File: src/rtl/cpu_types_pkg.sv
// Shared types for the 5-stage core: register index, hazard-controller state
// and the latch-control bundles driven by the sequencing controller.
package cpu_types_pkg;

  typedef logic [4:0] regbits_t;

  typedef enum logic [1:0] {
    RUN   = 2'd0,
    DWAIT = 2'd1,
    HALT  = 2'd2
  } hz_state_t;

  typedef struct packed {
    logic pc;
    logic ifid;
    logic idex;
    logic exmem;
    logic memwb;
  } hz_wen_t;

  typedef struct packed {
    logic ifid;
    logic idex;
    logic exmem;
  } hz_flush_t;

  localparam hz_wen_t   HZ_WEN_ALL  = '{pc: 1'b1, ifid: 1'b1, idex: 1'b1, exmem: 1'b1, memwb: 1'b1};
  localparam hz_wen_t   HZ_WEN_NONE = '{pc: 1'b0, ifid: 1'b0, idex: 1'b0, exmem: 1'b0, memwb: 1'b0};
  localparam hz_flush_t HZ_FLUSH_NONE = '{ifid: 1'b0, idex: 1'b0, exmem: 1'b0};

endpackage

File: src/rtl/pl_sat_cnt.sv
// Saturating up-counter with synchronous clear; holds at all-ones.
module pl_sat_cnt #(
  parameter int CNT_W = 16
) (
  input  logic             clk,
  input  logic             rst_n,
  input  logic             i_inc,
  input  logic             i_clear,
  output logic [CNT_W-1:0] o_cnt
);

  logic [CNT_W-1:0] r_cnt;
  logic [CNT_W-1:0] w_one;

  assign w_one = {{(CNT_W-1){1'b0}}, 1'b1};

  always_ff @(posedge clk or negedge rst_n) begin
    if (!rst_n)                      r_cnt <= '0;
    else if (i_clear)                r_cnt <= '0;
    else if (i_inc && (r_cnt != '1)) r_cnt <= r_cnt + w_one;
  end

  assign o_cnt = r_cnt;

endmodule

File: src/rtl/pl_hazard_ctrl.sv
// Pipeline sequencing controller: latch enables/flushes and PC enable from
// I-miss, D-miss, load-use, redirect and halt, plus saturating perf counters.
module pl_hazard_ctrl
  import cpu_types_pkg::*;
#(
  parameter int CNT_W = 16
) (
  input  logic             CLK,
  input  logic             nRST,
  input  logic             ihit,
  input  logic             dhit,
  input  logic             mem_dren,
  input  logic             mem_dwen,
  input  logic             idex_dren,
  input  regbits_t         idex_rt,
  input  regbits_t         ifid_rs,
  input  regbits_t         ifid_rt,
  input  logic             ex_redirect,
  input  logic             wb_halt,
  output logic             pc_wen,
  output logic             ifid_wen,
  output logic             idex_wen,
  output logic             exmem_wen,
  output logic             memwb_wen,
  output logic             ifid_flush,
  output logic             idex_flush,
  output logic             exmem_flush,
  output logic [1:0]       state,
  output logic             halted,
  output logic [CNT_W-1:0] stall_cnt,
  output logic [CNT_W-1:0] flush_cnt
);

  hz_state_t r_state, w_nxt;
  logic      r_halted;
  logic      w_dstall, w_lu, w_halt_dec, w_redir_take;
  hz_wen_t   w_wen;
  hz_flush_t w_flush;

  assign w_dstall   = (mem_dren | mem_dwen) & ~dhit;
  assign w_lu       = idex_dren & (idex_rt != '0) &
                      ((idex_rt == ifid_rs) | (idex_rt == ifid_rt));
  assign w_halt_dec = (r_state == HALT) | wb_halt;

  // Leaving DWAIT keys off the stall clearing, so a dropped request can't strand us.
  always_comb begin
    w_nxt = r_state;
    if (w_halt_dec)                          w_nxt = HALT;
    else if ((r_state == RUN) && w_dstall)   w_nxt = DWAIT;
    else if ((r_state == DWAIT) && !w_dstall) w_nxt = RUN;
  end

  always_ff @(posedge CLK or negedge nRST) begin
    if (!nRST) begin
      r_state  <= RUN;
      r_halted <= 1'b0;
    end else begin
      r_state  <= w_nxt;
      r_halted <= r_halted | (w_nxt == HALT);
    end
  end

  // Priority decode: halt > D-miss > redirect > load-use > I-miss > run.
  always_comb begin
    w_wen        = HZ_WEN_ALL;
    w_flush      = HZ_FLUSH_NONE;
    w_redir_take = 1'b0;
    if (w_halt_dec) begin
      w_wen = HZ_WEN_NONE;
    end else if (w_dstall) begin
      w_wen = HZ_WEN_NONE;
    end else if (ex_redirect) begin
      w_flush.ifid = 1'b1;
      w_flush.idex = 1'b1;
      w_redir_take = 1'b1;
    end else if (w_lu) begin
      w_wen.pc     = 1'b0;
      w_wen.ifid   = 1'b0;
      w_flush.idex = 1'b1;
    end else if (!ihit) begin
      w_wen.pc     = 1'b0;
      w_flush.ifid = 1'b1;
    end
  end

  assign pc_wen      = w_wen.pc;
  assign ifid_wen    = w_wen.ifid;
  assign idex_wen    = w_wen.idex;
  assign exmem_wen   = w_wen.exmem;
  assign memwb_wen   = w_wen.memwb;
  assign ifid_flush  = w_flush.ifid;
  assign idex_flush  = w_flush.idex;
  assign exmem_flush = w_flush.exmem;
  assign state       = r_state;
  assign halted      = r_halted;

  pl_sat_cnt #(.CNT_W(CNT_W)) u_stall_cnt (
    .clk     (CLK),
    .rst_n   (nRST),
    .i_inc   (~w_wen.pc & (r_state != HALT)),
    .i_clear (1'b0),
    .o_cnt   (stall_cnt)
  );

  pl_sat_cnt #(.CNT_W(CNT_W)) u_flush_cnt (
    .clk     (CLK),
    .rst_n   (nRST),
    .i_inc   (w_redir_take),
    .i_clear (1'b0),
    .o_cnt   (flush_cnt)
  );

endmodule

File: config.mk
export PLATFORM = asap7
export DESIGN_NAME = pl_hazard_ctrl
export DESIGN_NICKNAME = d
export VERILOG_FILES = /design/src/rtl/cpu_types_pkg.sv /design/src/rtl/pl_sat_cnt.sv /design/src/rtl/pl_hazard_ctrl.sv
export SDC_FILE = /design/constraint.sdc
export NUM_CORES = 1
export LEC_CHECK = 0
export ABC_AREA = 1
export BUFFER_PORTS_ARGS = -buffer_cell BUFx2_ASAP7_75t_R
export CORE_MARGIN = 1
export CORE_UTILIZATION = 45
export CORNER = BC
export CTS_BUF_LIST = BUFx8_ASAP7_75t_R BUFx16f_ASAP7_75t_R
export CTS_CLUSTER_DIAMETER = 20
export DETAILED_ROUTE_END_ITERATION = 12
export GPL_ROUTABILITY_DRIVEN = 0
export PLACE_DENSITY_LB_ADDON = 0.1
export SETUP_SLACK_MARGIN = 50.0
export SYNTH_ARGS = -nofsm -noshare
export SYNTH_HDL_FRONTEND = slang
export SYNTH_SLANG_ARGS = --single-unit
export TNS_END_PERCENT = 30
File: constraint.sdc
# times in ps, capacitances in fF
create_clock -name CLK -period 240 [get_ports CLK]
set_input_delay 36 -clock CLK [delete_from_list [all_inputs] [get_ports CLK]]
set_output_delay 36 -clock CLK [all_outputs]
set_load 2 [all_outputs]
---- Yosys cells after proc, flatten, opt, wreduce, memory -nomap -nowiden ----
Index checks and enable logic that the tools add are counted.
storage, ports and cells
  register bits after elaboration ......... 35
  bits in latches ......................... 0
  bits in writable memories ............... 0
  memory bits (read-only) ................. 0
  input bits .............................. 24
  logic and storage cells ................. 50
  memories kept ........................... 0
operators by class
  add/subtract/negate cells ............... 2
  multiply operators ...................... 0
  div/mod/pow operators ................... 0
  magnitude comparators ................... 0
  eq/ne operators ......................... 8
  shift-type cells ........................ 0
  multiplexer cells ....................... 19
  bitwise operators ....................... 10
  reduce and logical (&&, ||, !) cells .... 7
operator list
  operator                                                          count
  16-bit by 1-bit adder with 16-bit output (second input constant)  2
  16-bit inequality test (second input constant)                    2
  2-bit two-way mux                                                 8
  5-bit == test                                                     2
  1-bit two-way mux                                                 9
  5-bit two-way mux                                                 1
  5-bit nonzero test                                                1
  1-bit bitwise AND                                                 4
  2-bit == test (second input constant)                             2
  1-bit logical AND                                                 4
  1-bit bitwise OR                                                  4
  3-bit two-way mux                                                 1
  2-bit by 1-bit == test with 1-bit output (second input constant)  1
  2-bit logical NOT                                                 1
  2-bit inequality test (second input constant)                     1
  1-bit NOT                                                         2
  1-bit logical NOT                                                 1

---- Longest topological paths before layout ----
Gate-level depths: netlist (run 1).
  word-level depth ........................ 10
  depth in mapped cells ................... 10

---- Cells and area by module ----
Synthesis (run 1) repeated with hierarchy kept, for this count alone.
second synthesis, totals
  cells, all modules ...................... 339
  area, all modules ....................... 41.947 um^2
by module, submodules not included
  module          times used  cells each  area each (um^2)  seq. area each (um^2)
  pl_sat_cnt      2           145         17.860            6.065
  pl_hazard_ctrl  1           49          6.226             1.137

---- Least setup slack after synthesis (run 1) ----
Ideal clock, no wire load.
  kind .................................... reg-to-reg
  from .................................... register u_stall_cnt.r_cnt[0] (netlist: u_stall_cnt.o_cnt[0])
  to ...................................... register u_stall_cnt.r_cnt[12] (netlist: u_stall_cnt.o_cnt[12])
  data arrival time ....................... 234.8 ps
  data required time ...................... 233.9 ps
  slack ................................... -1.0 ps
  stages on the path, launching flop included .. 11
  path through ............................ DFFASRHQNx1 > NOR2x2 > NAND2x2 > NOR2x2 > NAND3x2 > NOR3x1 > AOI21x1 > OAI21x1 > BUFx12f > NOR2x2 > NOR2x2
on the way
  word-level cells in the longest chain between the ends .. 2
  elaborated cells on any way between the ends .. 3
  those cells by class .................... add/sub (1); eq/ne (1); reduce/logical (1)
RTL lines
  what                                                                              line              text
  start, declared                                                                   pl_sat_cnt.sv:12  logic [CNT_W-1:0] r_cnt;
  start signal, assigned                                                            pl_sat_cnt.sv:20  else if (i_inc && (r_cnt != '1)) r_cnt <= r_cnt + w_one;
  branches (longest 2 deep; another with 16-bit by 1-bit adder with 16-bit output)  n/a
Several ways; the timed one is not identified.
A chain may end at the register's enable or synchronous reset.

---- Worst setup path in the final report (run 1) ----
  from .................................... register r_state[0] (netlist: state[0])
  to ...................................... output port ifid_flush
on the way
  word-level cells in the longest chain between the ends .. 3
RTL lines
  what                    line                  text
  start, declared         pl_hazard_ctrl.sv:34  hz_state_t r_state, w_nxt;
  start signal, assigned  pl_hazard_ctrl.sv:58  r_state <= w_nxt;
  2-bit == test           pl_hazard_ctrl.sv:43  assign w_halt_dec = (r_state == HALT) | wb_halt;
  1-bit bitwise OR        pl_hazard_ctrl.sv:43
  2-bit two-way mux       pl_hazard_ctrl.sv:68  if (w_halt_dec) begin
  end, declared           pl_hazard_ctrl.sv:25  output logic ifid_flush,
No other way between the ends.

==> results of run 1 <==
-- synthesized netlist by cell type (all sizes together) (6+ instances only) --
master / count / area share (%)
NOR2: 52 / 15
INV: 46 / 5.2
AOI21: 36 / 11
DFFASRHQN: 35 / 34
XOR2: 33 / 13
NAND2: 18 / 4.1
BUF: 12 / 2.7
AND2: 9 / 2.0
NAND3: 8 / 3.6
XNOR2: 7 / 2.8
AND3: 6 / 1.3
-- how the worst max path moves through the flow --
stage	cells past startpoint	from	to
after floorplan	10	u_stall_cnt.o_cnt[0]	u_stall_cnt.o_cnt[12]
after global placement	9	u_stall_cnt.o_cnt[1]	u_stall_cnt.o_cnt[0]
after detailed placement	9	u_stall_cnt.o_cnt[1]	u_stall_cnt.o_cnt[0]
after CTS	8	state[0]	ifid_flush
after global routing	8	state[0]	ifid_flush
final	8	state[0]	ifid_flush
-- cells by family after synthesis --
family          Yosys count  share of synthesized area [%]
compound gates           48                           13.9
xor+xnor                 40                           16.2
buf+inv                  58                           7.87
flops                    35                           33.6
other cells               2                          0.222
simple gates            100                           28.1
-- flip-flops by register name, summed over array words and instances (netlist names) --
register           flops
state                  2
halted                 1
u_stall_cnt.o_cnt     16
u_flush_cnt.o_cnt     16
-- critical path, stage by stage (launching register included) --
cell and delay (ps):
DFFASRHQNx1 42, INVx2 12, NOR2x2 11, NOR2x2 13, AND3x4 25, BUFx6f 14, AOI21x1 10, AOI21x1 12
BUFx3 15
-- metrics by stage --
stage | area (um^2) | setup TNS [ps]
floorplan | 41.0 | -9.03
global placement | 47.5 | 0
detailed placement | 47.5 | 0
CTS | 51.6 | 0
global route | 52.5 | 0
finish | 52.5 | 0
-- cell usage in the layout (no fill, tap or decap) --
master and instances:
AND2x2 8, AND2x4 1, AND3x1 4, AND3x2 1, AND3x4 1, AND4x1 1, AO21x1 4, AOI211x1 1
AOI21x1 36, BUFx10 1, BUFx12f 5, BUFx2 65, BUFx3 22, BUFx4f 1, BUFx6f 4, BUFx8 7
DFFASRHQNx1 35, INVx1 43, INVx2 4, NAND2x1 17, NAND2x2 1, NAND3x1 7, NAND3x2 1, NOR2x1 26
NOR2x2 26, NOR3x1 4, OA21x2 3, OAI21x1 4, OR2x2 2, TIEHIx1 35, TIELOx1 1, XNOR2x2 7
XOR2x2 33
-- layer usage --
| metal | vias to the layer above | global-route usage [%] | wire [um] |
|---|---|---|---|
| M1 | 1074 | - | - |
| M2 | 1407 | 14.6 | 253 |
| M3 | 103 | 14.2 | 339 |
| M4 | 43 | 2.71 | 58 |
| M5 | 0 | 2.45 | 39 |
| M6 | 0 | 0 | 0 |
| M7 | - | 0 | 0 |
-- what timing repair did --
action	in CTS	in global routing
hold endpoints to repair	0	0
gates cloned	2	0
setup buffers	17	6
pin swaps	11	6
gates resized for setup	20	5
endpoints found under the setup margin	39	36
-- layout make-up --
type	instances	share of cell area [%]
multi-input combinational	188	44.7
clock inverter	1	0.0833
tap	68	3.78
tie	36	3.00
inverter	46	3.94
sequential	35	25.3
timing repair buffer	98	16.9
clock buffer	7	2.33
-- report_power, final --
group,internal (uW),leakage [uW],switching (uW)
combinational,189,0.0281,204
sequential,220,0.00392,29.0
clock,132,0.00108,77.7
total,541,0.0331,311
==> impl_metrics.env, run 1 <==
export IMPL_rr_startpoint="state[0]"
export IMPL_grt_pass1_wl_um=1150
export IMPL_pre_cts_ws_ps=7.77
export IMPL_synthArstFlopShare_pct=100
export IMPL_cts_sinks=35
export IMPL_multi_input_area_um2=23.4
export IMPL_fin_hold_ws_ps=17.9
export IMPL_status="finished clean"
export IMPL_ys_types=25
export IMPL_drv_slew=0
export IMPL_grt_usage_pct=6.94
export IMPL_chipWidth_um=11.4
export IMPL_p_total_uw=852
export IMPL_die_area_um2=129
export IMPL_holdPathEnd="state[1]"
export IMPL_maxCapViolations=0
export IMPL_rr_endpoint="u_stall_cnt.o_cnt[3]"
export IMPL_nFillCells=506
export IMPL_r2r_setup_slack_ps=21
export IMPL_regArea_um2=13.3
export IMPL_rsz0062_at_grt="yes"
export IMPL_syn_area_per_cell_um2=0.140
export IMPL_start_kind="flop"
export IMPL_final_cells=479
export IMPL_setup_viol=0
export IMPL_portBuffers=65
export IMPL_clock_skew_ps=1.87
export IMPL_leakage_uw=0.0331
export IMPL_cts_tree="done"
export IMPL_syn_inst=283
export IMPL_antennaDiodeCount=0
export IMPL_syn_area_um2=39.5
export IMPL_slew_headroom_pct=63.7
export IMPL_hold_class="in2reg"
export IMPL_wl_per_cell_um=1.44
export IMPL_io_pins=67
export IMPL_rows=34
export IMPL_rr_worst_depth=12
export IMPL_core_area_um2=85.3
export IMPL_p_per_area_nw_per_um2=16200
export IMPL_tightest_slew_ps=116
export IMPL_crit_required_ps=204
export IMPL_cts_buffer_depth=2
export IMPL_postRouteAntennaNets=0
export IMPL_arrival_ps=190
export IMPL_grt_max_degree=36
export IMPL_synth_ff_type="DFFASRHQNx1"
export IMPL_dp_cells=446
export IMPL_drc=0
export IMPL_cts_buffers=5
export IMPL_max_freq_ghz=4.43
export IMPL_fin_ws_ps=14.4
export IMPL_dieHeight_um=11.4
export IMPL_clk_latency_ps=36
export IMPL_utilization_pct=61.6
export IMPL_routed_via_density=5.48
export IMPL_cts_hold_buffers=0
export IMPL_layout_nets=434
export IMPL_syn_to_final_growth_pct=32.9
export IMPL_initialDrtViolationCount=18
export IMPL_finalHoldViolCount=0
export IMPL_yosysSeqAreaShare_pct=33.6
export IMPL_grt_pass1_vias=2639
export IMPL_min_from="wb_halt"
export IMPL_ys_seq_elements=35
export IMPL_wirelength_um=690
export IMPL_worstPathMaxFanout=4
export IMPL_whs_path_depth=2
export IMPL_crit_type="reg2out"
export IMPL_period_share_pct=94.0
export IMPL_ir_worst_vdd_v=0.00476
export IMPL_synth_warnings=1
export IMPL_drt_first_pass_iters=2
export IMPL_htreeDepth=2
export IMPL_dp_hpwl_um=524
export IMPL_path_clk_slew_ps=11
export IMPL_cts_root_buf="BUFx8"
export IMPL_num_vias=2627
export IMPL_finalCriticalPeriod_ps=226
export IMPL_setup_worst_path_end_class="output port"
export IMPL_drive_gt1_share_pct=47.0
export IMPL_start_util_pct=46.3
export IMPL_gr_total_overflow=0
No activity file was read; power rests on OpenSTA's default activity.
==> run 2: changes to the inputs <==
CORE_UTILIZATION = 30   (was 45)
==> impl_metrics.env, run 2 (same netlist as run 1, synthesis figures left out) <==
export IMPL_clk_latency_ps=37
export IMPL_netSwitchingFraction_pct=36.8
export IMPL_pre_cts_ws_ps=6.50
export IMPL_rows=42
export IMPL_ir_worst_vdd_v=0.00372
export IMPL_chipWidth_um=13.5
export IMPL_finalCriticalPeriod_ps=220
export IMPL_m4RoutedLength_um=51
export IMPL_clock_skew_ps=1.85
export IMPL_tightest_slew_ps=133
export IMPL_leakage_uw=0.0331
export IMPL_antennaDiodeCount=0
export IMPL_cts_tree="done"
export IMPL_rr_startpoint="u_flush_cnt.o_cnt[2]"
export IMPL_r2r_setup_slack_ps=20
export IMPL_power_frac_seq_pct=29.1
export IMPL_dp_hpwl_um=564
export IMPL_fin_ws_ps=19.7
export IMPL_p_per_area_nw_per_um2=16100
export IMPL_crit_required_ps=263
export IMPL_fin_tns_setup_ps=0
export IMPL_grt_usage_pct=5.49
export IMPL_layout_common_cells="BUFx2, INVx1, AOI21x1"
export IMPL_wl_m2_um=303
export IMPL_drt_first_pass_iters=4
export IMPL_status="finished clean"
export IMPL_routed_via_density=5.30
export IMPL_gr_total_overflow=0
export IMPL_setup_viol=0
export IMPL_worstPathMaxFanout=8
export IMPL_io_pins=67
export IMPL_wl_per_cell_um=1.53
export IMPL_dieHeight_um=13.5
export IMPL_drv_slew=0
export IMPL_min_from="wb_halt"
export IMPL_p_switching_uw=314
export IMPL_htreeDepth=2
export IMPL_wirelength_um=764
export IMPL_whs_path_depth=2
export IMPL_route_m3_wl_um=368
export IMPL_arrival_ps=244
export IMPL_setup_worst_path_end_class="flop"
export IMPL_layout_commonest_cell="BUFx2"
export IMPL_cts_buffers=5
export IMPL_num_vias=2652
export IMPL_grt_max_degree=36
export IMPL_finalHoldViolCount=0
export IMPL_crit_type="reg2reg"
export IMPL_portBuffers=65
export IMPL_core_area_um2=129
export IMPL_initialDrtViolationCount=29
export IMPL_rr_worst_depth=9
export IMPL_maxCapViolations=0
export IMPL_path_clk_slew_ps=12
export IMPL_utilization_pct=41.2
export IMPL_cts_buffer_depth=2
export IMPL_die_area_um2=181
export IMPL_cts_root_buf="BUFx8"
export IMPL_power_frac_comb_pct=45.7
export IMPL_start_kind="flop"
export IMPL_max_freq_ghz=4.54
export IMPL_period_share_pct=91.8
export IMPL_start_util_pct=30.6
export IMPL_slew_headroom_pct=58.5
export IMPL_drive_gt1_share_pct=47.8
export IMPL_hold_class="in2reg"
export IMPL_rr_endpoint="u_flush_cnt.o_cnt[3]"
export IMPL_grt_pass1_wl_um=1240
export IMPL_drc=0
export IMPL_cellInternalPower_uw=541
export IMPL_postRouteAntennaNets=0
export IMPL_rsz0062_at_grt="yes"
export IMPL_syn_to_final_growth_pct=34.9
export IMPL_layout_nets=439
export IMPL_cts_sinks=35
export IMPL_grt_pass1_vias=2659
export IMPL_holdPathEnd="state[1]"
export IMPL_clockPowerShare_pct=25.2
==> run 2: changes by cell type in the layout (fill, tap and decap cells not counted), sizes merged <==
cell	delta
BUF	+5
==> run 2: how the worst max path moves through the flow <==
stage / from / to / cells past startpoint
floorplan: u_stall_cnt.o_cnt[0] / u_stall_cnt.o_cnt[12] / 10
global placement: u_flush_cnt.o_cnt[0] / u_flush_cnt.o_cnt[3] / 9
detailed placement: u_stall_cnt.o_cnt[1] / u_stall_cnt.o_cnt[0] / 9
CTS: u_flush_cnt.o_cnt[2] / u_flush_cnt.o_cnt[3] / 9
global route: u_flush_cnt.o_cnt[2] / u_flush_cnt.o_cnt[3] / 9
finish: u_flush_cnt.o_cnt[2] / u_flush_cnt.o_cnt[3] / 9
==> run 2: routing by layer <==
layer / vias up / GRT usage (%) / part of all wire (%)
M1: 1083 / - / -
M2: 1429 / 11.7 / 40
M3: 97 / 10.9 / 48
M4: 43 / 2.38 / 6.7
M5: 0 / 2.03 / 5.2
M6: 0 / 0 / 0
M7: - / 0 / 0
==> run 2: critical path, stage by stage (launching register included) <==
cell,delay (ps)
DFFASRHQNx1,48
NOR2x1,12
NAND2x1,14
NOR2x1,16
AND3x4,27
NAND3x2,11
NOR2x2,14
BUFx6f,17
AOI21x1,13
XOR2x2,29
==> run 2: timing repair <==
action,CTS,global route
pin swaps,12,10
setup buffers,22,6
hold buffers,0,0
gates resized for setup,23,7
setup endpoints to repair,40,40
cloned,1,1
==> run 2: per-stage QoR <==
step	cells	hold WS [ps]	total power [uW]	instance area (um^2)
6_report	500	17.2	855	53.2
5_1_grt	500	14.8	891	53.2
4_1_cts	493	15.1	866	52.2
3_5_place_dp	462	37.5	632	48.0
3_3_place_gp	462	37.8	630	48.0
2_1_floorplan	317	19.1	551	41.0
==> run 2: power groups by stage <==
stage | clock network [uW] | logic [uW] | registers [uW]
floorplan | 0 | 299 | 252
global placement | 0 | 377 | 254
detailed placement | 0 | 378 | 253
CTS | 222 | 395 | 249
global route | 229 | 410 | 251
finish | 216 | 391 | 249
==> run 2: layout make-up <==
cell class,count,area (um^2)
timing repair buffer,103,8.92
tap,84,2.45
fill,690,76.0
inverter,46,2.14
tie,36,1.57
clock inverter,1,0.0437
sequential,35,13.3
clock buffer,7,1.22
multi-input combinational,188,23.6
==> run 3: changes to the inputs <==
RECOVER_POWER = 100   (was default)
==> impl_metrics.env, run 3 (same netlist as run 1, synthesis figures left out) <==
export IMPL_cts_root_buf="BUFx8"
export IMPL_max_freq_ghz=4.52
export IMPL_start_kind="flop"
export IMPL_layout_nets=439
export IMPL_dp_hpwl_um=564
export IMPL_cts_buffer_depth=2
export IMPL_rr_startpoint="u_flush_cnt.o_cnt[2]"
export IMPL_tightest_slew_ps=134
export IMPL_antennaDiodeCount=0
export IMPL_wirelength_um=764
export IMPL_wl_per_cell_um=1.53
export IMPL_nFillCells=702
export IMPL_status="finished clean"
export IMPL_dieHeight_um=13.5
export IMPL_path_clk_slew_ps=11
export IMPL_setup_worst_path_end_class="output port"
export IMPL_drive_gt1_share_pct=45.9
export IMPL_arrival_ps=185
export IMPL_worstPathMaxFanout=5
export IMPL_min_from="wb_halt"
export IMPL_rsz0062_at_grt="yes"
export IMPL_cts_buffers=5
export IMPL_drt_first_pass_iters=4
export IMPL_grt_usage_pct=5.49
export IMPL_finalCriticalPeriod_ps=221
export IMPL_grt_pass1_wl_um=1240
export IMPL_setup_viol=0
export IMPL_rr_worst_depth=9
export IMPL_maxCapViolations=0
export IMPL_routed_via_density=5.28
export IMPL_chipWidth_um=13.5
export IMPL_cts_tree="done"
export IMPL_syn_to_final_growth_pct=33.0
export IMPL_drc=0
export IMPL_netSwitchingFraction_pct=36.5
export IMPL_cts_sinks=35
export IMPL_fin_tns_setup_ps=0
export IMPL_leakage_uw=0.0320
export IMPL_drv_slew=0
export IMPL_clockPowerShare_pct=25.5
export IMPL_htreeDepth=2
export IMPL_r2r_setup_slack_ps=19
export IMPL_rows=42
export IMPL_pre_cts_ws_ps=6.50
export IMPL_clock_skew_ps=1.84
export IMPL_period_share_pct=92.3
export IMPL_grt_pass1_vias=2659
export IMPL_ir_worst_vdd_v=0.00372
export IMPL_rr_endpoint="u_flush_cnt.o_cnt[7]"
export IMPL_p_switching_uw=309
export IMPL_layout_commonest_cell="BUFx2"
export IMPL_power_frac_comb_pct=45.2
export IMPL_fin_ws_ps=18.6
export IMPL_start_util_pct=30.6
export IMPL_io_pins=67
export IMPL_slew_headroom_pct=58.3
export IMPL_crit_start="state[0]"
export IMPL_wl_m2_um=304
export IMPL_cp_endpoint="ifid_flush"
export IMPL_layout_common_cells="BUFx2, INVx1, AOI21x1"
export IMPL_crit_type="reg2out"
export IMPL_power_frac_seq_pct=29.3
export IMPL_finalHoldViolCount=0
export IMPL_crit_required_ps=204
export IMPL_portBuffers=65
export IMPL_die_area_um2=181
export IMPL_m4RoutedLength_um=51
export IMPL_clk_latency_ps=37
export IMPL_cellInternalPower_uw=537
export IMPL_num_vias=2641
export IMPL_initialDrtViolationCount=22
export IMPL_core_area_um2=129
export IMPL_postRouteAntennaNets=0
export IMPL_cts_hold_buffers=0
export IMPL_p_per_area_nw_per_um2=16100
export IMPL_route_m3_wl_um=367
export IMPL_gr_total_overflow=0
export IMPL_grt_max_degree=36
export IMPL_hold_class="in2reg"
run 3: cell type report:
class | instances | area, um^2 | share of cell area, %
timing repair buffer | 103 | 8.60 | 16.4
inverter | 46 | 2.10 | 4.00
tie | 36 | 1.57 | 3.00
clock inverter | 1 | 0.0437 | 0.0833
clock buffer | 7 | 1.22 | 2.33
tap | 84 | 2.45 | 4.66
multi-input combinational | 188 | 23.3 | 44.3
sequential | 35 | 13.3 | 25.3
run 3: worst max-delay path, stage by stage, from the launching register on:
cell	delay (ps)
DFFASRHQNx1	38
INVx1	14
NOR2x2	10
NOR2x1	15
AND3x4	28
AOI21x1	13
AOI21x1	12
BUFx2	17
run 3: worst min-delay path by stage:
stage	depth (start not counted)	to	slack (ps)
finish	2	state[1]	16
global route	2	state[1]	13
CTS	2	state[1]	15
detailed placement	1	halted	38
global placement	1	halted	38
floorplan	0	halted	19
run 3: through the flow:
stage	hold slack [ps]	total power, uW	utilization [%]	instance area [um^2]	cells
6_report	15.7	845	40.7	52.5	500
5_1_grt	13.2	882	40.7	52.5	500
4_1_cts	15.1	866	40.4	52.2	493
3_5_place_dp	37.5	632	37.1	48.0	462
3_3_place_gp	37.8	630	37.1	48.0	462
2_1_floorplan	19.1	551	-	41.0	317
run 3: per-layer routing:
layer,share of wire (%),GRT usage (%)
M2,40,11.7
M3,48,10.9
M4,6.7,2.38
M5,5.2,2.03
M6,0,0
M7,0,0
run 3: power by group through the flow:
stage / clock [uW] / combinational (uW) / sequential, uW
finish: 216 / 383 / 247
global route: 229 / 402 / 250
CTS: 222 / 395 / 249
detailed placement: 0 / 378 / 253
global placement: 0 / 377 / 254
floorplan: 0 / 299 / 252
run 3: what timing repair did:
action | in CTS | in global routing
endpoints found under the setup margin | 40 | 40
endpoints found under the hold margin | 0 | 0
cloned | 1 | 1
pin swaps | 12 | 10
setup buffers | 22 | 6
gates resized for setup | 23 | 7
